`src/rtl/serial_alu_ctrl_pkg.sv`:
```
// Shared opcode and state encodings for the bit-serial ALU sequencer.
package serial_alu_ctrl_pkg;

  localparam logic [2:0] ADD_  = 3'd0;
  localparam logic [2:0] SUB_  = 3'd1;
  localparam logic [2:0] XOR_  = 3'd2;
  localparam logic [2:0] SLT_  = 3'd3;
  localparam logic [2:0] AND_  = 3'd4;
  localparam logic [2:0] NAND_ = 3'd5;
  localparam logic [2:0] NOR_  = 3'd6;
  localparam logic [2:0] OR_   = 3'd7;

  localparam logic [1:0] S_IDLE = 2'd0;
  localparam logic [1:0] S_RUN  = 2'd1;
  localparam logic [1:0] S_DONE = 2'd2;

  // Opcodes whose result comes from the adder and report carry/overflow.
  function automatic logic is_arith(input logic [2:0] ctrl);
    return (ctrl == ADD_) || (ctrl == SUB_) || (ctrl == SLT_);
  endfunction

  // Subtracting opcodes add ~b + 1, so the chain starts with carry set.
  function automatic logic carry_init(input logic [2:0] ctrl);
    return (ctrl == SUB_) || (ctrl == SLT_);
  endfunction

endpackage

```
`src/rtl/serial_alu_ctrl_bit_cell.sv`:
```
// serial_bit_cell: combinational one-bit ALU slice (A, B, Cin, Ctrl -> R, Cout).
// DLY is a simulation-only delay hint; the synthesizable cell has zero delay.
module serial_bit_cell
  import serial_alu_ctrl_pkg::*;
#(
  parameter int DLY = 5
) (
  input  logic       i_a,
  input  logic       i_b,
  input  logic       i_cin,
  input  logic [2:0] i_ctrl,
  output logic       o_r,
  output logic       o_cout
);

  if (DLY < 0) begin : g_bad_dly
    $error("serial_bit_cell: DLY must be non-negative");
  end

  logic w_b_eff;
  logic w_sum;

  // Adder operand: B inverted only for the subtracting opcodes.
  always_comb begin
    if (carry_init(i_ctrl)) begin
      w_b_eff = ~i_b;
    end else begin
      w_b_eff = i_b;
    end
    w_sum  = i_a ^ w_b_eff ^ i_cin;
    o_cout = (i_a & w_b_eff) | (i_a & i_cin) | (w_b_eff & i_cin);
  end

  // Result bit select.
  always_comb begin
    case (i_ctrl)
      ADD_, SUB_, SLT_: o_r = w_sum;
      XOR_:             o_r = i_a ^ i_b;
      AND_:             o_r = i_a & i_b;
      NAND_:            o_r = ~(i_a & i_b);
      NOR_:             o_r = ~(i_a | i_b);
      OR_:              o_r = i_a | i_b;
      default:          o_r = i_a & i_b;
    endcase
  end

endmodule

```
`src/rtl/serial_alu_ctrl.sv`:
```
// Bit-serial ALU sequencer: one serial_bit_cell walked LSB-first over WIDTH cycles.
// Optional abort input enabled by defining SERIAL_ALU_ABORT_EN.
module serial_alu_ctrl
  import serial_alu_ctrl_pkg::*;
#(
  parameter int WIDTH = 32,
  parameter int DLY   = 5
) (
  input  logic             i_clk,
  input  logic             i_reset,
  input  logic             i_start,
  input  logic [2:0]       i_ctrl,
  input  logic [WIDTH-1:0] i_a,
  input  logic [WIDTH-1:0] i_b,
`ifdef SERIAL_ALU_ABORT_EN
  input  logic             i_abort,
`endif
  output logic             o_busy,
  output logic             o_done,
  output logic [WIDTH-1:0] o_result,
  output logic             o_carryout,
  output logic             o_overflow,
  output logic             o_zero
);

  localparam int IW = (WIDTH > 1) ? $clog2(WIDTH) : 1;
  localparam logic [IW-1:0] LAST_IDX = IW'(WIDTH - 1);

  if (WIDTH < 2 || WIDTH > 64) begin : g_bad_width
    $error("serial_alu_ctrl: WIDTH must be in 2..64");
  end

  logic [1:0]       r_state;
  logic [IW-1:0]    r_idx;
  logic             r_carry;
  logic [WIDTH-1:0] r_a;
  logic [WIDTH-1:0] r_b;
  logic [2:0]       r_ctrl;
  logic [WIDTH-2:0] r_res;
  logic             r_busy;
  logic             r_done;
  logic [WIDTH-1:0] r_result;
  logic             r_carryout;
  logic             r_overflow;
  logic             r_zero;

  logic             w_r;
  logic             w_cout;
  logic             w_abort;
  logic [WIDTH-1:0] w_res_next;
  logic [WIDTH-1:0] w_final;
  logic             w_ovf;
  logic             w_cflag;

`ifdef SERIAL_ALU_ABORT_EN
  assign w_abort = i_abort;
`else
  assign w_abort = 1'b0;
`endif

  serial_bit_cell #(.DLY(DLY)) u_cell (
    .i_a    (r_a[0]),
    .i_b    (r_b[0]),
    .i_cin  (r_carry),
    .i_ctrl (r_ctrl),
    .o_r    (w_r),
    .o_cout (w_cout)
  );

  // Final result and flags, meaningful on the cycle the MSB is processed.
  always_comb begin
    w_res_next = {w_r, r_res};
    if (is_arith(r_ctrl)) begin
      w_ovf   = r_carry ^ w_cout;
      w_cflag = w_cout;
    end else begin
      w_ovf   = 1'b0;
      w_cflag = 1'b0;
    end
    if (r_ctrl == SLT_) begin
      w_final = {{(WIDTH-1){1'b0}}, w_r ^ w_ovf};
    end else begin
      w_final = w_res_next;
    end
  end

  // Sequencer FSM, operand/result shift registers and registered outputs.
  always_ff @(posedge i_clk or posedge i_reset) begin
    if (i_reset) begin
      r_state    <= S_IDLE;
      r_idx      <= {IW{1'b0}};
      r_carry    <= 1'b0;
      r_a        <= {WIDTH{1'b0}};
      r_b        <= {WIDTH{1'b0}};
      r_ctrl     <= 3'd0;
      r_res      <= {(WIDTH-1){1'b0}};
      r_busy     <= 1'b0;
      r_done     <= 1'b0;
      r_result   <= {WIDTH{1'b0}};
      r_carryout <= 1'b0;
      r_overflow <= 1'b0;
      r_zero     <= 1'b0;
    end else begin
      case (r_state)
        S_IDLE: begin
          r_done <= 1'b0;
          if (i_start) begin
            r_state <= S_RUN;
            r_a     <= i_a;
            r_b     <= i_b;
            r_ctrl  <= i_ctrl;
            r_carry <= carry_init(i_ctrl);
            r_idx   <= {IW{1'b0}};
            r_busy  <= 1'b1;
          end else begin
            r_busy  <= 1'b0;
          end
        end
        S_RUN: begin
          if (w_abort) begin
            r_state <= S_IDLE;
            r_busy  <= 1'b0;
          end else begin
            r_a     <= r_a >> 1;
            r_b     <= r_b >> 1;
            r_res   <= w_res_next[WIDTH-1:1];
            r_carry <= w_cout;
            r_idx   <= r_idx + 1'b1;
            if (r_idx == LAST_IDX) begin
              r_state    <= S_DONE;
              r_done     <= 1'b1;
              r_result   <= w_final;
              r_carryout <= w_cflag;
              r_overflow <= w_ovf;
              r_zero     <= (w_final == {WIDTH{1'b0}});
            end else begin
              r_state    <= S_RUN;
            end
          end
        end
        S_DONE: begin
          r_state <= S_IDLE;
          r_done  <= 1'b0;
          r_busy  <= 1'b0;
        end
        default: begin
          r_state <= S_IDLE;
          r_done  <= 1'b0;
          r_busy  <= 1'b0;
        end
      endcase
    end
  end

  assign o_busy     = r_busy;
  assign o_done     = r_done;
  assign o_result   = r_result;
  assign o_carryout = r_carryout;
  assign o_overflow = r_overflow;
  assign o_zero     = r_zero;

endmodule

```
`config.mk`:
```
export PLATFORM = asap7
export DESIGN_NAME = serial_alu_ctrl
export DESIGN_NICKNAME = d
export VERILOG_FILES = /design/src/rtl/serial_alu_ctrl_pkg.sv /design/src/rtl/serial_alu_ctrl_bit_cell.sv /design/src/rtl/serial_alu_ctrl.sv
export SDC_FILE = /design/constraint.sdc
export NUM_CORES = 1
export LEC_CHECK = 0
export BUFFER_PORTS_ARGS = -buffer_cell BUFx3_ASAP7_75t_R
export CORE_MARGIN = 0.5
export CORE_UTILIZATION = 40
export CORNER = BC
export DETAILED_ROUTE_END_ITERATION = 8
export GPL_ROUTABILITY_DRIVEN = 1
export PLACE_DENSITY = 0.66
export SLEW_MARGIN = 20
export SYNTH_ARGS = -nofsm -noshare
export SYNTH_HDL_FRONTEND = slang
export SYNTH_SLANG_ARGS = --single-unit
```
`constraint.sdc`:
```
# times in ps, capacitances in fF
create_clock -name i_clk -period 420 [get_ports i_clk]
set_clock_uncertainty 10 [all_clocks]
set_input_delay 63 -clock i_clk [delete_from_list [all_inputs] [get_ports i_clk]]
set_output_delay 63 -clock i_clk [all_outputs]
set_load 2 [all_outputs]
```
`asap7_excerpts/config.mk`:
```
# Excerpt of asap7/config.mk
# A value set with ?= is a default, which the design's own settings replace.
export DONT_USE_CELLS          = *x1p*_ASAP7* *xp*_ASAP7*
export DONT_USE_CELLS          += SDF* ICG*
export IO_PLACER_H             ?= M4
export IO_PLACER_V             ?= M5
export MIN_ROUTING_LAYER       ?= M2
export MIN_CLK_ROUTING_LAYER   ?= M4
export MAX_ROUTING_LAYER       ?= M7
```
`asap7_excerpts/tech.lef`:
```
# Excerpt of asap7/lef/asap7_tech_1x_201209.lef
LAYER M2
  TYPE ROUTING ;
  DIRECTION HORIZONTAL ;
  WIDTH 0.018 ;
  PITCH 0.045 0.036 ;
END M2
LAYER M3
  TYPE ROUTING ;
  DIRECTION VERTICAL ;
  PITCH 0.036 ;
  WIDTH 0.018 ;
END M3
LAYER M4
  TYPE ROUTING ;
  DIRECTION HORIZONTAL ;
  PITCH 0.048 ;
  WIDTH 0.024 ;
END M4
LAYER M5
  TYPE ROUTING ;
  DIRECTION VERTICAL ;
  PITCH 0.048 ;
  WIDTH 0.024 ;
END M5
LAYER M6
  TYPE ROUTING ;
  DIRECTION HORIZONTAL ;
  PITCH 0.064 ;
  WIDTH 0.032 ;
END M6
LAYER M7
  TYPE ROUTING ;
  DIRECTION VERTICAL ;
  PITCH 0.064 ;
  WIDTH 0.032 ;
  TYPE ROUTING ;
  DIRECTION VERTICAL ;
END M7
# Excerpt of asap7/lef/asap7sc7p5t_28_R_1x_220121a.lef
SITE asap7sc7p5t
  CLASS CORE ;
  SIZE 0.054 BY 0.270 ;
END asap7sc7p5t
```
`asap7_excerpts/setRC.tcl`:
```
# Excerpt of asap7/setRC.tcl
# Resistance in kohm and capacitance in fF, per um of wire. Final timing uses extracted values instead.
set_layer_rc -layer M2 -resistance 4.62311E-02 -capacitance 1.84542E-01
set_layer_rc -layer M3 -resistance 3.63251E-02 -capacitance 1.53955E-01
set_layer_rc -layer M4 -resistance 2.03083E-02 -capacitance 1.89434E-01
set_layer_rc -layer M5 -resistance 1.93005E-02 -capacitance 1.71593E-01
set_layer_rc -layer M6 -resistance 1.18619E-02 -capacitance 1.76146E-01
set_layer_rc -layer M7 -resistance 1.25311E-02 -capacitance 1.47030E-01
set_wire_rc -signal -resistance 3.23151E-02 -capacitance 1.73323E-01
set_wire_rc -clock -resistance 5.13971E-02 -capacitance 1.44549E-01
```
`asap7_excerpts/cells.lib`:
```
/* An excerpt, not the whole library; the values are those that the flow read. It holds, for a
   selection of cell families, the type with the most instances after synthesis (run 1). Some cells
   of the worst setup path after layout (run 1) are included. Delay tables are given for some arcs
   of that path, cut to the rows and columns near its slews and loads. Where several tables fit an
   arc's edges, the slowest sets its delay; tables that set no delay on this path are left out.
   Further tables are examples, with their first few index points only. Units and nominal
   conditions, the same in each file, are given once. Other cells, attributes and tables are
   omitted. */
/* asap7/lib/NLDM/asap7sc7p5t_AO_RVT_FF_nldm_211120.lib.gz */
library (asap7sc7p5t_AO_RVT_FF_nldm_211120) {
  delay_model : table_lookup;
  capacitive_load_unit (1,ff);
  leakage_power_unit : "1pW";
  time_unit : "1ps";
  voltage_unit : "1V";
  nom_temperature : 0;
  nom_voltage : 0.77;
  operating_conditions (PVT_0P77V_0C) {
    process : 1;
    temperature : 0;
    voltage : 0.77;
  }
  lu_table_template (delay_template_7x7_x1) {
    variable_1 : input_net_transition;
    variable_2 : total_output_net_capacitance;
  }
  cell (AO32x2_ASAP7_75t_R) {
    area : 0.13122;
    pin (Y) {
      direction : output;
      function : "(A1 * A2 * A3) + (B1 * B2)";
      timing () {
        related_pin : "A1";
        timing_sense : positive_unate;
        timing_type : combinational;
        when : "(A2 * A3 * !B1 * !B2)";
        cell_rise (delay_template_7x7_x1) {
          index_1 ("20, 40");
          index_2 ("1.44, 2.88");
          values ( \
            "24.6835, 27.5591", \
            "29.4348, 32.3432" \
          );
        }
      }
    }
    pin (A1) {
      direction : input;
      capacitance : 0.561922;
    }
    pin (A2) {
      direction : input;
      capacitance : 0.469544;
    }
    pin (A3) {
      direction : input;
      capacitance : 0.517215;
    }
    pin (B1) {
      direction : input;
      capacitance : 0.487359;
    }
    pin (B2) {
      direction : input;
      capacitance : 0.443631;
    }
  }
  cell (AOI21x1_ASAP7_75t_R) {
    area : 0.11664;
    leakage_power () {
      value : 80.7926;
    }
    pin (Y) {
      direction : output;
      function : "(!A1 * !B) + (!A2 * !B)";
    }
    pin (A1) {
      direction : input;
      capacitance : 1.23979;
    }
    pin (A2) {
      direction : input;
      capacitance : 1.08977;
    }
    pin (B) {
      direction : input;
      capacitance : 1.24162;
    }
  }
}
/* asap7/lib/NLDM/asap7sc7p5t_INVBUF_RVT_FF_nldm_220122.lib.gz */
library (asap7sc7p5t_INVBUF_RVT_FF_nldm_211120) {
  lu_table_template (delay_template_7x7_x1) {
    variable_1 : input_net_transition;
    variable_2 : total_output_net_capacitance;
  }
  cell (INVx1_ASAP7_75t_R) {
    area : 0.04374;
    leakage_power () {
      value : 32.6162;
    }
    pin (Y) {
      direction : output;
      function : "!A";
      timing () {
        related_pin : "A";
        timing_sense : negative_unate;
        timing_type : combinational;
        cell_rise (delay_template_7x7_x1) {
          index_1 ("40, 80");
          index_2 ("2.88, 5.76");
          values ( \
            "21.4407, 30.6086", \
            "28.861, 41.2033" \
          );
        }
      }
    }
    pin (A) {
      direction : input;
      capacitance : 0.683716;
    }
  }
}
/* asap7/lib/NLDM/asap7sc7p5t_OA_RVT_FF_nldm_211120.lib.gz */
library (asap7sc7p5t_OA_RVT_FF_nldm_211120) {
  lu_table_template (delay_template_7x7_x1) {
    variable_1 : input_net_transition;
    variable_2 : total_output_net_capacitance;
  }
  cell (OA211x2_ASAP7_75t_R) {
    area : 0.11664;
    leakage_power () {
      value : 109.87;
    }
    pin (Y) {
      direction : output;
      function : "(A1 * B * C) + (A2 * B * C)";
      timing () {
        related_pin : "C";
        timing_sense : positive_unate;
        timing_type : combinational;
        when : "(A1 * A2 * B)";
        cell_fall (delay_template_7x7_x1) {
          index_1 ("5, 10, 20");
          index_2 ("1.44, 2.88");
          values ( \
            "27.1437, 30.0481", \
            "28.6706, 31.5883", \
            "31.9513, 34.8739" \
          );
        }
      }
    }
    pin (A1) {
      direction : input;
      capacitance : 0.541166;
    }
    pin (A2) {
      direction : input;
      capacitance : 0.570419;
    }
    pin (B) {
      direction : input;
      capacitance : 0.437017;
    }
    pin (C) {
      direction : input;
      capacitance : 0.447261;
    }
  }
}
/* asap7/lib/NLDM/asap7sc7p5t_SIMPLE_RVT_FF_nldm_211120.lib.gz */
library (asap7sc7p5t_SIMPLE_RVT_FF_nldm_250407) {
  lu_table_template (delay_template_7x7) {
    variable_1 : input_net_transition;
    variable_2 : total_output_net_capacitance;
  }
  cell (AND2x2_ASAP7_75t_R) {
    area : 0.08748;
    pin (Y) {
      direction : output;
      function : "(A * B)";
      timing () {
        related_pin : "B";
        timing_sense : positive_unate;
        timing_type : combinational;
        cell_rise (delay_template_7x7) {
          index_1 ("20, 40, 80");
          index_2 ("1.44, 2.88");
          values ( \
            "18.674, 21.1732", \
            "22.2, 24.7497", \
            "26.787, 29.3834" \
          );
        }
      }
    }
    pin (A) {
      direction : input;
      capacitance : 0.565527;
    }
    pin (B) {
      direction : input;
      capacitance : 0.577011;
    }
  }
  cell (NAND2x1_ASAP7_75t_R) {
    area : 0.08748;
    cell_leakage_power : 73.0228;
    leakage_power () {
      value : 73.0228;
    }
    pin (Y) {
      direction : output;
      function : "(!A) + (!B)";
    }
    pin (A) {
      direction : input;
      capacitance : 1.07898;
    }
    pin (B) {
      direction : input;
      capacitance : 1.08055;
    }
  }
  cell (NOR2x1_ASAP7_75t_R) {
    area : 0.08748;
    pin (Y) {
      direction : output;
      function : "(!A * !B)";
      timing () {
        related_pin : "A";
        timing_sense : negative_unate;
        timing_type : combinational;
        cell_fall (delay_template_7x7) {
          index_1 ("10, 20");
          index_2 ("0.72, 1.44, 2.88");
          values ( \
            "8.47459, 10.2766, 13.7406", \
            "10.7685, 13.0528, 16.8839" \
          );
        }
      }
    }
    pin (A) {
      direction : input;
      capacitance : 1.08944;
    }
    pin (B) {
      direction : input;
      capacitance : 1.10419;
    }
  }
  cell (XNOR2x2_ASAP7_75t_R) {
    area : 0.16038;
    pin (Y) {
      direction : output;
      function : "(A * B) + (!A * !B)";
      timing () {
        related_pin : "B";
        timing_sense : negative_unate;
        timing_type : combinational;
        when : "!A";
        cell_fall (delay_template_7x7) {
          index_1 ("5, 10");
          index_2 ("1.44, 2.88");
          values ( \
            "24.56, 27.1547", \
            "25.7601, 28.3497" \
          );
        }
      }
    }
    pin (A) {
      direction : input;
      capacitance : 1.08224;
    }
    pin (B) {
      direction : input;
      capacitance : 1.01434;
    }
  }
}
/* asap7/lib/NLDM/asap7sc7p5t_SEQ_RVT_FF_nldm_220123.lib */
library (asap7sc7p5t_SEQ_RVT_FF_nldm_220123) {
  lu_table_template (delay_template_7x7) {
    variable_1 : input_net_transition;
    variable_2 : total_output_net_capacitance;
  }
  power_lut_template (passive_power_template_7x1) {
    variable_1 : input_transition_time;
  }
  cell (DFFASRHQNx1_ASAP7_75t_R) {
    area : 0.37908;
    leakage_power () {
      value : 190.671;
    }
    pin (QN) {
      direction : output;
      function : "IQN";
      timing () {
        related_pin : "CLK";
        timing_sense : non_unate;
        timing_type : rising_edge;
        cell_fall (delay_template_7x7) {
          index_1 ("10, 20");
          index_2 ("5.76, 11.52");
          values ( \
            "57.9249, 73.4601", \
            "60.73, 76.2625" \
          );
        }
      }
    }
    pin (CLK) {
      direction : input;
      capacitance : 0.503152;
      internal_power () {
        when : "(!D * !RESETN * !SETN * !QN)";
        rise_power (passive_power_template_7x1) {
          index_1 ("5, 10, 20");
          values ( \
            "0.3345, 0.32966, 0.324972" \
          );
        }
      }
    }
    pin (D) {
      direction : input;
      capacitance : 0.623429;
    }
    pin (RESETN) {
      direction : input;
      capacitance : 0.802909;
    }
    pin (SETN) {
      direction : input;
      capacitance : 1.16446;
    }
    ff (IQN,IQNN) {
      clear : "!SETN";
      clocked_on : "CLK";
      next_state : "!D";
      preset : "!RESETN";
    }
  }
}
```
; After elaboration in Yosys (flattened, before gate mapping)
; Index checks and enable logic that the tools add are counted.
[totals]
register_bits = 143
input_bits = 70
out_inout_bits = 37
[classes]
add_sub_neg = 1
eq_ne = 13
muxes = 20
bitwise = 15
n_reduce_logical = 12
[op_table]
columns = op, count
row1 = 32-bit case mux with 2 select lines, 2
row2 = 32-bit 2-to-1 mux, 3
row3 = 32-bit logical NOT, 1
row4 = "3-bit == test, second input constant", 4
row5 = 5-bit case mux with 2 select lines, 1
row6 = "3-bit by 2-bit == test with 1-bit output, second input constant", 3
row7 = 1-bit 2-to-1 mux, 7
row8 = "3-bit by 1-bit == test with 1-bit output, second input constant", 2
row9 = 1-bit case mux with 6 select lines, 1
row10 = 2-bit AND reduction, 3
row11 = "5-bit by 1-bit adder with 5-bit output, second input constant", 1
row12 = "5-bit == test, second input constant", 1
row13 = 5-bit 2-to-1 mux, 1
row14 = 1-bit bitwise XOR, 5
row15 = 1-bit bitwise AND, 4
row16 = 1-bit logical OR, 4
row17 = 2-bit 2-to-1 mux, 2
row18 = "2-bit inequality test, second input constant", 2
row19 = 1-bit case mux with 2 select lines, 2
row20 = 2-bit case mux with 2 select lines, 1
row21 = 3-bit logical NOT, 1
row22 = 1-bit inverter, 3
row23 = 1-bit bitwise OR, 3
row24 = 3-bit OR reduction, 1
row25 = other kinds (3), 3

; Longest topological paths before layout
; Gate-level depths: netlist (run 1).
[logic_depth]
depth_word = 11
mapped_depth = 11

; By module
; A second synthesis (run 1) with hierarchy kept.
[hier_totals]
cells_unflattened = 640
area_unflattened_um2 = 101.506
[modules_own_cells]
columns = mod, instances, cells_each, area_each_um2, seq_area_each_um2
row1 = serial_alu_ctrl, 1, 620, 99.669, 54.208
row2 = serial_bit_cell, 1, 20, 1.837, 0.000

; Worst setup path after synthesis (run 1)
; Ideal clock, no wire load.
[synth_timing]
path_kind = flip-flop to flip-flop
start = reg r_ctrl[0]
end = reg r_zero (netlist: o_zero)
setup_ps = 14.8
arrival_time_ps = 265.9
setup_slack_ps = 129.2
stages_incl_launch_ff = 12
path_cell_list = DFFASRHQNx1 BUFx2 INVx1 AND2x2 XNOR2x2 FAx1 XNOR2x2 OA211x2 OA21x2 OR2x2 OAI22x1 AO32x2
[synth_between]
elab_chain_len = 11
[synth_rtl]
columns = item, line
row1 = start: declaration, serial_alu_ctrl.sv:38  ; logic [2:0] r_ctrl;
row2 = start signal: assignment, serial_alu_ctrl.sv:111  ; r_ctrl <= i_ctrl;
row3 = 3-bit by 1-bit == test with 1-bit output or 3-bit by 2-bit == test with 1-bit output (tied branches), "serial_alu_ctrl_pkg.sv:19, serial_alu_ctrl_pkg.sv:24, serial_alu_ctrl_bit_cell.sv:36"
row4 = 1-bit logical OR, serial_alu_ctrl_pkg.sv:24  ; return (ctrl == SUB_) || (ctrl == SLT_);
row5 = 1-bit 2-to-1 mux, serial_alu_ctrl_bit_cell.sv:25  ; if (carry_init(i_ctrl)) begin
row6 = 1-bit bitwise AND, serial_alu_ctrl_bit_cell.sv:31  ; o_cout = (i_a & w_b_eff) | (i_a & i_cin) | (w_b_eff & i_cin);
row7 = 1-bit bitwise OR (2 in series), serial_alu_ctrl_bit_cell.sv:31
row8 = 1-bit bitwise XOR, serial_alu_ctrl.sv:74  ; w_ovf = r_carry ^ w_cout;
row9 = 1-bit 2-to-1 mux, serial_alu_ctrl.sv:73  ; if (is_arith(r_ctrl)) begin
row10 = 1-bit bitwise XOR, serial_alu_ctrl.sv:81  ; w_final = {{(WIDTH-1){1'b0}}, w_r ^ w_ovf};
row11 = 32-bit 2-to-1 mux (*), serial_alu_ctrl.sv:80  ; if (r_ctrl == SLT_) begin
row12 = 32-bit logical NOT (*), serial_alu_ctrl.sv:135  ; r_zero <= (w_final == {WIDTH{1'b0}});
row13 = end signal: assignment, serial_alu_ctrl.sv:135
row14 = end: declaration, serial_alu_ctrl.sv:45  ; logic r_zero;
; Every way passes the cells marked *; elsewhere a longest branch is shown, timed or not.
; A chain may end at the register's enable or synchronous reset.

; Worst setup path after layout (run 1)
; Same ends and word-level chain as after synthesis.

; Cells and area after synthesis (run 1), for the excerpt's cell types
[synth_cell_usage]
columns = cell_type, count, area_um2
row1 = DFFASRHQNx1, 143, 54.208
row2 = AOI21x1, 94, 10.964
row3 = NAND2x1, 68, 5.949
row4 = OA211x2, 67, 7.815
row5 = INVx1, 51, 2.231
row6 = AND2x2, 6, 0.525
row7 = NOR2x1, 3, 0.262
row8 = XNOR2x2, 2, 0.321
row9 = AO32x2, 1, 0.131
row10 = types not in the excerpt (18), 203, 18.823
row11 = all cells, 638, 101.229

; Cell delays on the worst setup path of the routed design (run 1)
; Loads are pin plus wire capacitance. Wire resistance can move a delay away from a plain table lookup.
[layout_launch]
path_kind = flip-flop to flip-flop
launch_clock_arrival_ps = 61.3
[layout_arcs]
columns = cell_type, arc, edge_in_out, input_wire_delay_ps, input_slew_ps, load_cap_fF, cell_delay_ps
row1 = DFFASRHQNx1, CLK -> QN, rise -> fall, 0.0, 11.3, 6.69, 60.5
row2 = INVx1, A -> Y, fall -> rise, 0.7, 46.6, 4.22, 27.1
row3 = AND2x2, B -> Y, rise -> rise, 0.2, 36.1, 1.08, 20.9
row4 = XNOR2x2, B -> Y, rise -> fall, 0.1, 8.1, 2.28, 26.8
row5 = FAx1, B -> CON, fall -> rise, 0.1, 11.1, 2.51, 26.1
row6 = XNOR2x2, B -> Y, rise -> rise, 0.2, 48.7, 0.66, 27.9
row7 = OA211x2, B -> Y, rise -> rise, 0.1, 7.6, 2.43, 22.4
row8 = NOR2x1, A -> Y, rise -> fall, 0.1, 13.7, 0.58, 8.9
row9 = OA211x2, C -> Y, fall -> fall, 0.1, 9.0, 1.33, 28.1
row10 = OAI22x1, B2 -> Y, fall -> rise, 0.1, 10.8, 1.85, 13.7
row11 = AO32x2, A1 -> Y, rise -> rise, 0.2, 28.4, 0.66, 25.1
[layout_path_end]
arrival_time_ps = 350.6
required_ps = 456.3
setup_slack_ps = 105.7

==> results of run 1 <==
-- sequential cells by signal (all words and copies together) (netlist names), 2 cells and up --
register / flops
o_result: 32
r_a: 32
r_b: 32
r_ctrl: 3
r_idx: 5
r_res: 31
r_state: 2
-- final timing paths --
| check | end | slack (ps) | start |
|---|---|---|---|
| min reg2reg | r_a[13]$_DFFE_PP0P_ | 26 | r_a[14]$_DFFE_PP0P_ |
| max | o_zero$_DFFE_PP0P_ | 106 | r_ctrl[0]$_DFFE_PP0P_ |
| max in group asynchronous | r_res[23]$_DFFE_PP0P_ | 292 | i_reset |
| min | r_b[31]$_DFFE_PP0P_ | 5 | i_b[31] |
| max reg2reg | o_zero$_DFFE_PP0P_ | 106 | r_ctrl[0]$_DFFE_PP0P_ |
| min in group asynchronous | o_result[25]$_DFFE_PP0P_ | 18 | i_reset |
-- power by group --
part / switching (mW) / internal [mW] / total [mW]
Clock: 0.206 / 0.297 / 0.503
Sequential: 0.231 / 0.857 / 1.09
Combinational: 0.452 / 0.445 / 0.897
-- routing by layer --
metal  global-route usage [%]  vias to the layer above  part of all wire [%]
M1                          -                     2528                     -
M2                       19.3                     3736                    41
M3                       15.8                      320                    49
M4                       2.58                       53                   7.7
M5                       1.64                        0                   1.9
M6                          0                        0                     0
M7                          0                        -                     0
-- cells by family (layout without fill, tap and decap cells) --
logic type	count (synthesis)	after routing	synth area share, %
AOI/OAI and AO/OA	227	227	25.6
and+or+nand+nor	161	161	14.1
DFF	143	143	53.6
buffers and inverters	103	200	6.12
xor gates and xnor gates	2	2	0.317
adders and majority gates	1	1	0.202
other	1	143	0.0432
-- Yosys cell counts --
| master | n | area (um^2) |
|---|---|---|
| BUFx3 | 6 | 0.525 |
| XNOR2x2 | 2 | 0.321 |
| INVx4 | 1 | 0.0875 |
| BUFx6f | 1 | 0.146 |
| OR3x2 | 1 | 0.102 |
| AO32x2 | 1 | 0.131 |
| AND3x1 | 33 | 2.89 |
| AND5x1 | 3 | 0.350 |
| OAI21x1 | 35 | 4.08 |
| AO32x1 | 3 | 0.350 |
| TIEHIx1 | 1 | 0.0437 |
| OAI22x1 | 1 | 0.146 |
| INVx1 | 51 | 2.23 |
| NOR2x1 | 3 | 0.262 |
| NAND2x1 | 68 | 5.95 |
| OA211x2 | 67 | 7.81 |
| OR2x2 | 2 | 0.175 |
| AND2x2 | 6 | 0.525 |
| AO21x1 | 15 | 1.31 |
| AOI21x1 | 94 | 11.0 |
| AND4x1 | 8 | 0.816 |
| OR3x1 | 37 | 3.24 |
| FAx1 | 1 | 0.204 |
| DFFASRHQNx1 | 143 | 54.2 |
| OA21x2 | 10 | 1.02 |
| BUFx2 | 44 | 3.21 |
| AO22x1 | 1 | 0.131 |
-- layout make-up --
class | count | area share [%]
tie | 143 | 5.11
clock inverter | 8 | 0.512
sequential | 143 | 44.3
timing repair buffer | 116 | 8.47
multi-input combinational | 391 | 33.4
tap | 116 | 2.76
clock buffer | 24 | 3.59
inverter | 52 | 1.92
-- worst max-delay path, delay by kind of cell (launching register included) --
family | cells | cell delay (ps)
AOI/OAI and AO/OA | 4 | 89
DFF | 1 | 60
xor gates and xnor gates | 2 | 55
and+or+nand+nor | 2 | 30
buffers and inverters | 1 | 27
adders and majority gates | 1 | 26
==> impl_metrics.csv, run 1 <==
group,metric,value,unit
status,status,"finished clean",
layout,final_cells,993,
worst_setup_path,cp-end-kind,"flop",
hold_path,hold_path_class,"in2reg",
routing,postRouteAntennaNets,0,
timing,maxSlewHeadroom,43.5,%
clock_network,cts.clk_slew.worst_paths,12,ps
clock_network,cts-root-buf,"BUFx4",
layout,area_growth,21.0,%
die,rows,58,
timing,max_freq,3.18,GHz
clock_network,post_cts.repair.setup_buffers,0,
layout,multi_input_area,40.9,um^2
worst_setup_path,slowest_delay,60,ps
layout,nNetsFinal,935,
worst_setup_path,slowest_stage,"DFFASRHQNx1",
synth,ys_seq_elements,143,
die,start_util,40.9,%
timing,rsz0062_at_grt,"no",
routing,wl_m2,734,um
worst_setup_path,arrival,351,ps
die,die_w,16.9,um
worst_setup_path,critPathKind,"reg2reg",
clock_network,cts_sinks,143,
layout,design_area,123,um^2
routing,m3_length,876,um
timing,setup_violations,0,
layout,regArea,54.2,um^2
place,port_buffers,106,
power,powerDensity,20300,nW/um^2
clock_network,cts_buffers,17,
clock_network,clock_path_buffers,2,
die,die_y,16.9,um
worst_setup_path,crit_chain,"INVx1 -> AND2x2 -> XNOR2x2 -> FAx1 -> XNOR2x2 -> OA211x2 -> NOR2x1 -> OA211x2 -> OAI22x1 -> AO32x2",
hold_path,hold_depth,2,
timing,timing.hold.ws,5.10,ps
layout,drive_above_1_share,27.4,%
grt,grt_pass1_wl,2990,um
place,placed_area,117,um^2
synth,synth_cell_types,27,
routing,first_pass_iters,4,
grt,overflow,0,
clock_network,postCtsResizedCells,0,
layout,n_antenna_cell,0,
timing,final-hold-violation-count,0,
synth,mappedNetlistArea,101,um^2
timing,timing.setup.tns,0,ps
place,gp_congestion,0.536,
timing,slew_viol_final,0,
power,power.total,2.49,mW
power,p_leak,59.0,nW
synth,syn_area_per_cell,0.159,um^2
routing,drc,0,
timing,period_needed,314,ps
grt,grt_pass1_vias,6258,
die,io_pins,107,
layout,fillCellCount,1343,
synth,synth_warnings,1,
worst_setup_path,cp_max_fo,8,
place,dpl_worst_slack,110,ps
clock_network,cts_tree,"done",
timing,setup_ws,106,ps
clock_network,clk_latency,62,ps
grt,grt_max_degree,101,
worst_setup_path,r2r_cells,10,
clock_network,ctsHoldBuffers,0,
layout,final_cell_mix,"143 x DFFASRHQNx1, 143 x TIEHIx1, 112 x BUFx3, 94 x AOI21x1",
routing,drt_wl_total,1780,um
synth,netlist_instances,638,
job,cap_violations,0,
place,dp_cells,961,
routing,routed-wl-m4,138,um
synth,yosysSeqAreaShare,53.6,%
grt,globalRouteTotalUtil,7.99,%
routing,drt_iter0_drc,248,
power,ir_drop,6.90,mV
die,core_area,248,um^2
worst_setup_path,startpoint_type,"flop",
die,dieArea,286,um^2
routing,vias,6637,
worst_setup_path,required,456,ps
place,hpwlAfterDp,1180,um
timing,post-route-period-util,74.8,%
routing,wl_per_cell,1.79,um
layout,fin_util,49.4,%
routing,viasPerCell,6.68,
timing,tightest_slew,181,ps
clock_network,htree_levels,4,
Power figures use the tool's default switching activity.
==> inputs of run 2 (changes only) <==
==> constraint.sdc (replaced) <==
# times in ps, capacitances in fF
create_clock -name i_clk -period 301 [get_ports i_clk]
set_clock_uncertainty 10 [all_clocks]
set_input_delay 45.15 -clock i_clk [delete_from_list [all_inputs] [get_ports i_clk]]
set_output_delay 45.15 -clock i_clk [all_outputs]
set_load 2 [all_outputs]
==> run 2 against run 1 <==
Against the previous run: wire length up 4.6%; die area unchanged; largest cell class unchanged; cell count up 7.3%; combinational power up 45%.
==> impl_metrics.csv, run 2 (synthesis gave the netlist of run 1 again) <==
group,metric,value,unit
grt,grt_pass1_wl,3060,um
timing,slew_viol_final,0,
power,ir_drop,9.78,mV
timing,setup_violations,0,
worst_setup_path,critPathKind,"reg2reg",
clock_network,clk_latency,63,ps
routing,viasPerCell,6.71,
die,rows,58,
timing,rsz0062_at_grt,"no",
timing,final-hold-violation-count,0,
clock_network,postCtsResizedCells,0,
routing,drt_iter0_drc,244,
die,die_w,16.9,um
die,dieArea,286,um^2
power,power.total,3.50,mW
status,status,"finished clean",
layout,drive_above_1_share,32.9,%
timing,maxSlewHeadroom,53.7,%
layout,final_cell_mix,"143 x DFFASRHQNx1, 143 x TIEHIx1, 122 x BUFx3, 94 x AOI21x1",
routing,drc,0,
routing,first_pass_iters,4,
timing,timing.setup.tns,0,ps
layout,area_growth,26.3,%
hold_path,hold_path_class,"in2async",
routing,wl_per_cell,1.75,um
clock_network,cts.clk_slew.worst_paths,12,ps
timing,max_freq,3.65,GHz
grt,grt_max_degree,101,
place,hpwlAfterDp,1230,um
place,port_buffers,106,
power,p_leak,62.4,nW
worst_setup_path,required,337,ps
timing,post-route-period-util,91.1,%
worst_setup_path,cp_max_fo,3,
place,gp_congestion,0.541,
worst_setup_path,startpoint_type,"flop",
clock_network,cts_buffers,17,
layout,n_antenna_cell,0,
clock_network,post_cts.repair.setup_buffers,0,
clock_network,cts-root-buf,"BUFx4",
grt,grt_pass1_vias,6499,
routing,drt_wl_total,1860,um
clock_network,cts_sinks,143,
worst_setup_path,arrival,311,ps
clock_network,htree_levels,4,
die,start_util,40.9,%
layout,nNetsFinal,1008,
timing,tightest_slew,148,ps
job,cap_violations,0,
grt,globalRouteTotalUtil,8.19,%
power,powerDensity,27400,nW/um^2
die,die_y,16.9,um
grt,overflow,0,
routing,vias,7144,
clock_network,cts_tree,"done",
timing,period_needed,274,ps
clock_network,clock_path_buffers,2,
die,io_pins,107,
worst_setup_path,r2r_cells,10,
layout,fillCellCount,1296,
routing,postRouteAntennaNets,0,
worst_setup_path,cp-end-kind,"flop",
die,core_area,248,um^2
[run 2: final timing paths]
path	startpoint	endpoint	slack [ps]
setup / recovery	r_ctrl[0]$_DFFE_PP0P_	o_zero$_DFFE_PP0P_	27
hold / removal	i_reset	r_a[12]$_DFFE_PP0P_	1
setup reg to reg	r_ctrl[0]$_DFFE_PP0P_	o_zero$_DFFE_PP0P_	27
hold reg to reg	r_a[4]$_DFFE_PP0P_	r_a[3]$_DFFE_PP0P_	25
max in group asynchronous	i_reset	r_res[4]$_DFFE_PP0P_	179
min in group i_clk	i_b[2]	r_b[2]$_DFFE_PP0P_	1
[run 2: cell type report]
cell class / instances / area, um^2 / area share, %
Clock inverter: 9 / 0.685 / 0.536
Multi-Input combinational cell: 391 / 40.9 / 32.0
Inverter: 52 / 2.35 / 1.84
Tie cell: 143 / 6.25 / 4.89
Tap cell: 116 / 3.38 / 2.65
Sequential cell: 143 / 54.2 / 42.4
Clock buffer: 22 / 4.26 / 3.33
Timing Repair Buffer: 189 / 15.8 / 12.4
[run 2: critical path, stage by stage (launching register included)]
cell,delay (ps)
DFFASRHQNx1,42
INVx1,11
AND2x2,16
XNOR2x2,27
FAx1,26
XNOR2x2,29
OA211x2,28
OA21x2,14
OR2x2,16
OAI22x1,13
AO32x2,26
[run 2: timing repair]
| item | CTS | global route |
|---|---|---|
| hold buffers | 51 | 12 |
| endpoints found under the hold margin | 52 | 12 |
| endpoints found under the setup margin | 0 | 0 |
[run 2: stage by stage]
step | hold WS (ps) | util (%) | setup slack, ps | instances | area (um^2)
after floorplan | 26.9 | - | 10.2 | 780 | 107
after global placement | 27.5 | 47.8 | 31.8 | 971 | 118
after detailed placement | 28.0 | 47.8 | 30.4 | 971 | 118
after CTS | 0.000805 | 51.3 | 27.1 | 1053 | 127
after global routing | 0.0862 | 51.6 | 19.6 | 1065 | 128
final | 1.21 | 51.6 | 26.9 | 1065 | 128
[run 2: power breakdown]
part | internal [mW] | switching (mW) | leakage, nW | total [mW]
registers | 1.20 | 0.312 | 16.9 | 1.51
logic | 0.644 | 0.653 | 40.9 | 1.30
clock network | 0.406 | 0.288 | 4.48 | 0.694
[run 2: per-layer routing]
layer / vias up / track usage [%] / routed length, um
M1: 2673 / - / -
M2: 4060 / 20.3 / 744
M3: 347 / 15.9 / 935
M4: 64 / 2.14 / 144
M5: 0 / 2.04 / 40
M6: 0 / 0 / 0
M7: - / 0 / 0
==> inputs of run 3 (changes only) <==
--- a/config.mk
+++ b/config.mk
@@ -5,6 +5,7 @@
 export SDC_FILE = /design/constraint.sdc
 export NUM_CORES = 1
 export LEC_CHECK = 0
+export ABC_AREA = 1
 export BUFFER_PORTS_ARGS = -buffer_cell BUFx3_ASAP7_75t_R
 export CORE_MARGIN = 0.5
 export CORE_UTILIZATION = 40
==> run 3 against run 2 <==
Against the previous run: worst hold slack better by 5.9 ps; cell count is 11% higher; flip-flop and latch count unchanged; worst setup slack better by 13 ps; total power up 6.1%; count of clock-buffer cells in the layout increased by 1; wire length increased by 5.8%; combinational power increased by 25%; global-route usage is 0.30 points higher; die area up 3.4%; critical path type unchanged; critical endpoint is now r_b[10]$_DFFE_PP0P_; largest power group is now combinational logic.
==> impl_metrics.csv, run 3 <==
group,metric,value,unit
timing,max_freq,3.84,GHz
die,core_area,257,um^2
power,ir_drop,8.95,mV
grt,globalRouteTotalUtil,8.50,%
place,gp_congestion,0.525,
routing,drt_iter0_drc,228,
synth,synth_cell_types,31,
synth,yosysMostFrequentCell,"DFFASRHQNx1",
worst_setup_path,arrival,295,ps
clock_network,cts_sinks,143,
grt,grt_max_degree,133,
routing,drc,0,
synth,synth_area_leaders,"DFFASRHQNx1 52%, OAI22x1 9.0%, AO21x1 9.0%, NOR2x1 9.0%, INVx1 3.4%",
timing,rsz0062_at_grt,"no",
hold_path,hp-start,"i_b[20]",
grt,overflow,0,
worst_setup_path,critPathLaunch,"r_state[1]$_DFFE_PP0P_",
worst_setup_path,required,335,ps
synth,yosysSeqAreaShare,51.7,%
timing,slew_viol_final,0,
clock_network,clock_path_buffers,2,
grt,grt_pass1_vias,7305,
layout,area_growth,29.6,%
worst_setup_path,cp_max_fo,65,
clock_network,cts_buffers,17,
synth,ys_seq_elements,143,
synth,ys_async_sr_fraction,100,%
layout,final_cell_mix,"143 x DFFASRHQNx1, 143 x TIEHIx1, 136 x BUFx2, 115 x BUFx3, 108 x NOR2x1",
place,hpwlAfterDp,1260,um
power,p_leak,62.3,nW
routing,vias,7429,
clock_network,cts-root-buf,"BUFx4",
routing,viasPerCell,6.29,
die,die_w,17.2,um
synth,synth_common_cells,"143 x DFFASRHQNx1, 108 x AO21x1, 108 x NOR2x1, 81 x INVx1, 65 x OAI22x1",
place,placed_area,121,um^2
timing,maxSlewHeadroom,27.4,%
grt,grt_pass1_wl,3360,um
layout,nNetsFinal,1123,
clock_network,cts.clk_slew.worst_paths,13,ps
die,die_y,17.2,um
synth,synthFlopType,"DFFASRHQNx1",
routing,m3_length,1030,um
synth,mappedNetlistArea,105,um^2
die,dieArea,296,um^2
die,rows,59,
power,power.total,3.71,mW
clock_network,cts_tree,"done",
synth,synth_top_area_share,51.7,%
clock_network,clk_latency,62,ps
worst_setup_path,r2r-start,"r_state[1]$_DFFE_PP0P_",
timing,post-route-period-util,86.6,%
timing,final-hold-violation-count,0,
timing,tightest_slew,232,ps
clock_network,htree_levels,4,
power,powerDensity,27300,nW/um^2
routing,drt_wl_total,1970,um
layout,drive_above_1_share,32.1,%
worst_setup_path,startpoint_type,"flop",
job,cap_violations,0,
timing,timing.setup.tns,0,ps
synth,synth_warnings,1,
timing,setup_violations,0,
synth,syn_area_per_cell,0.153,um^2
synth,netlist_instances,687,
worst_setup_path,cp-end-kind,"flop",
synth,yosys.area.top_type,"DFFASRHQNx1",
timing,period_needed,261,ps
hold_path,hold_path_class,"in2reg",
layout,design_area,136,um^2
layout,fin_util,52.9,%
worst_setup_path,critPathKind,"reg2reg",
routing,postRouteAntennaNets,0,
place,port_buffers,106,
layout,n_antenna_cell,0,
die,io_pins,107,
routing,first_pass_iters,4,
routing,wl_per_cell,1.67,um
status,status,"finished clean",
routing,wl_m2,773,um
timing,timing.hold.ws,7.09,ps
die,start_util,40.8,%
routing,routed-wl-m4,126,um
run 3: cell types whose count changed after synthesis, sizes merged, moves of 38 or more:
cell,delta
OAI22,+64
OA211,-67
OR3,-38
AOI21,-84
NAND2,-56
NOR2,+110
AO21,+118
run 3: area by class of cell:
type	count	area, um^2
tie cells	143	6.25
flip-flops and latches	143	54.2
well taps	118	3.44
fillers	1349	121
repair buffers	255	20.6
inverters	87	4.01
clock buffers	23	4.49
multi-input cells	405	42.3
clock inverters	7	0.598
run 3: critical path: stages, from the launching register on:
cell and delay (ps):
DFFASRHQNx1 49, INVx2 11, NOR2x2 14, AO21x2 24
BUFx6f 26, OAI22x1 39
run 3: cell families (layout without fill, tap and decap cells):
group,after synthesis,after routing,share of synthesized area (%)
AND/OR/NAND/NOR,167,167,15.0
AO/OA/AOI/OAI,231,231,24.2
flip-flops,143,143,51.7
buffers and inverters,138,372,7.94
other,1,143,0.0417
XOR/XNOR,6,6,0.918
adder cells (fa/ha/maj),1,1,0.195
run 3: final timing paths:
check / to / slack, ps / depth (start not counted)
setup / recovery: r_b[10]$_DFFE_PP0P_ / 40 / 5
hold / removal: r_b[20]$_DFFE_PP0P_ / 7 / 5
setup reg to reg: r_b[10]$_DFFE_PP0P_ / 40 / 5
hold reg to reg: r_b[18]$_DFFE_PP0P_ / 29 / 1
max in group asynchronous: r_a[18]$_DFFE_PP0P_ / 191 / 4
min in group asynchronous: r_b[12]$_DFFE_PP0P_ / 9 / 3
run 3: stage by stage:
stage	worst slack (ps)	std cells
global route	32.9	1181
CTS	41.6	1181
global placement	47.3	1016
detailed placement	45.2	1016
floorplan	47.7	829
finish	40.2	1181
run 3: routing by layer:
| metal | global-route usage, % | up-vias | part of all wire (%) |
|---|---|---|---|
| M1 | - | 2863 | - |
| M5 | 1.87 | 2 | 2.2 |
| M2 | 19.4 | 4160 | 39 |
| M7 | 0 | - | 0 |
| M3 | 17.7 | 333 | 52 |
| M4 | 2.64 | 71 | 6.4 |
| M6 | 0 | 0 | 0 |
run 3: timing repair:
item                                    CTS  global route
gates resized for setup                   0             0
endpoints found under the hold margin    69             0
endpoints found under the setup margin    0             0
setup buffers                             0             0
hold buffers                            135             0
run 3: report_power, final:
| group | total [mW] | switching, mW | internal (mW) | leakage [nW] |
|---|---|---|---|---|
| combinational | 1.62 | 0.841 | 0.781 | 41.5 |
| sequential | 1.37 | 0.250 | 1.12 | 16.1 |
| clock | 0.717 | 0.290 | 0.427 | 4.68 |
| total | 3.71 | 1.38 | 2.33 | 62.3 |
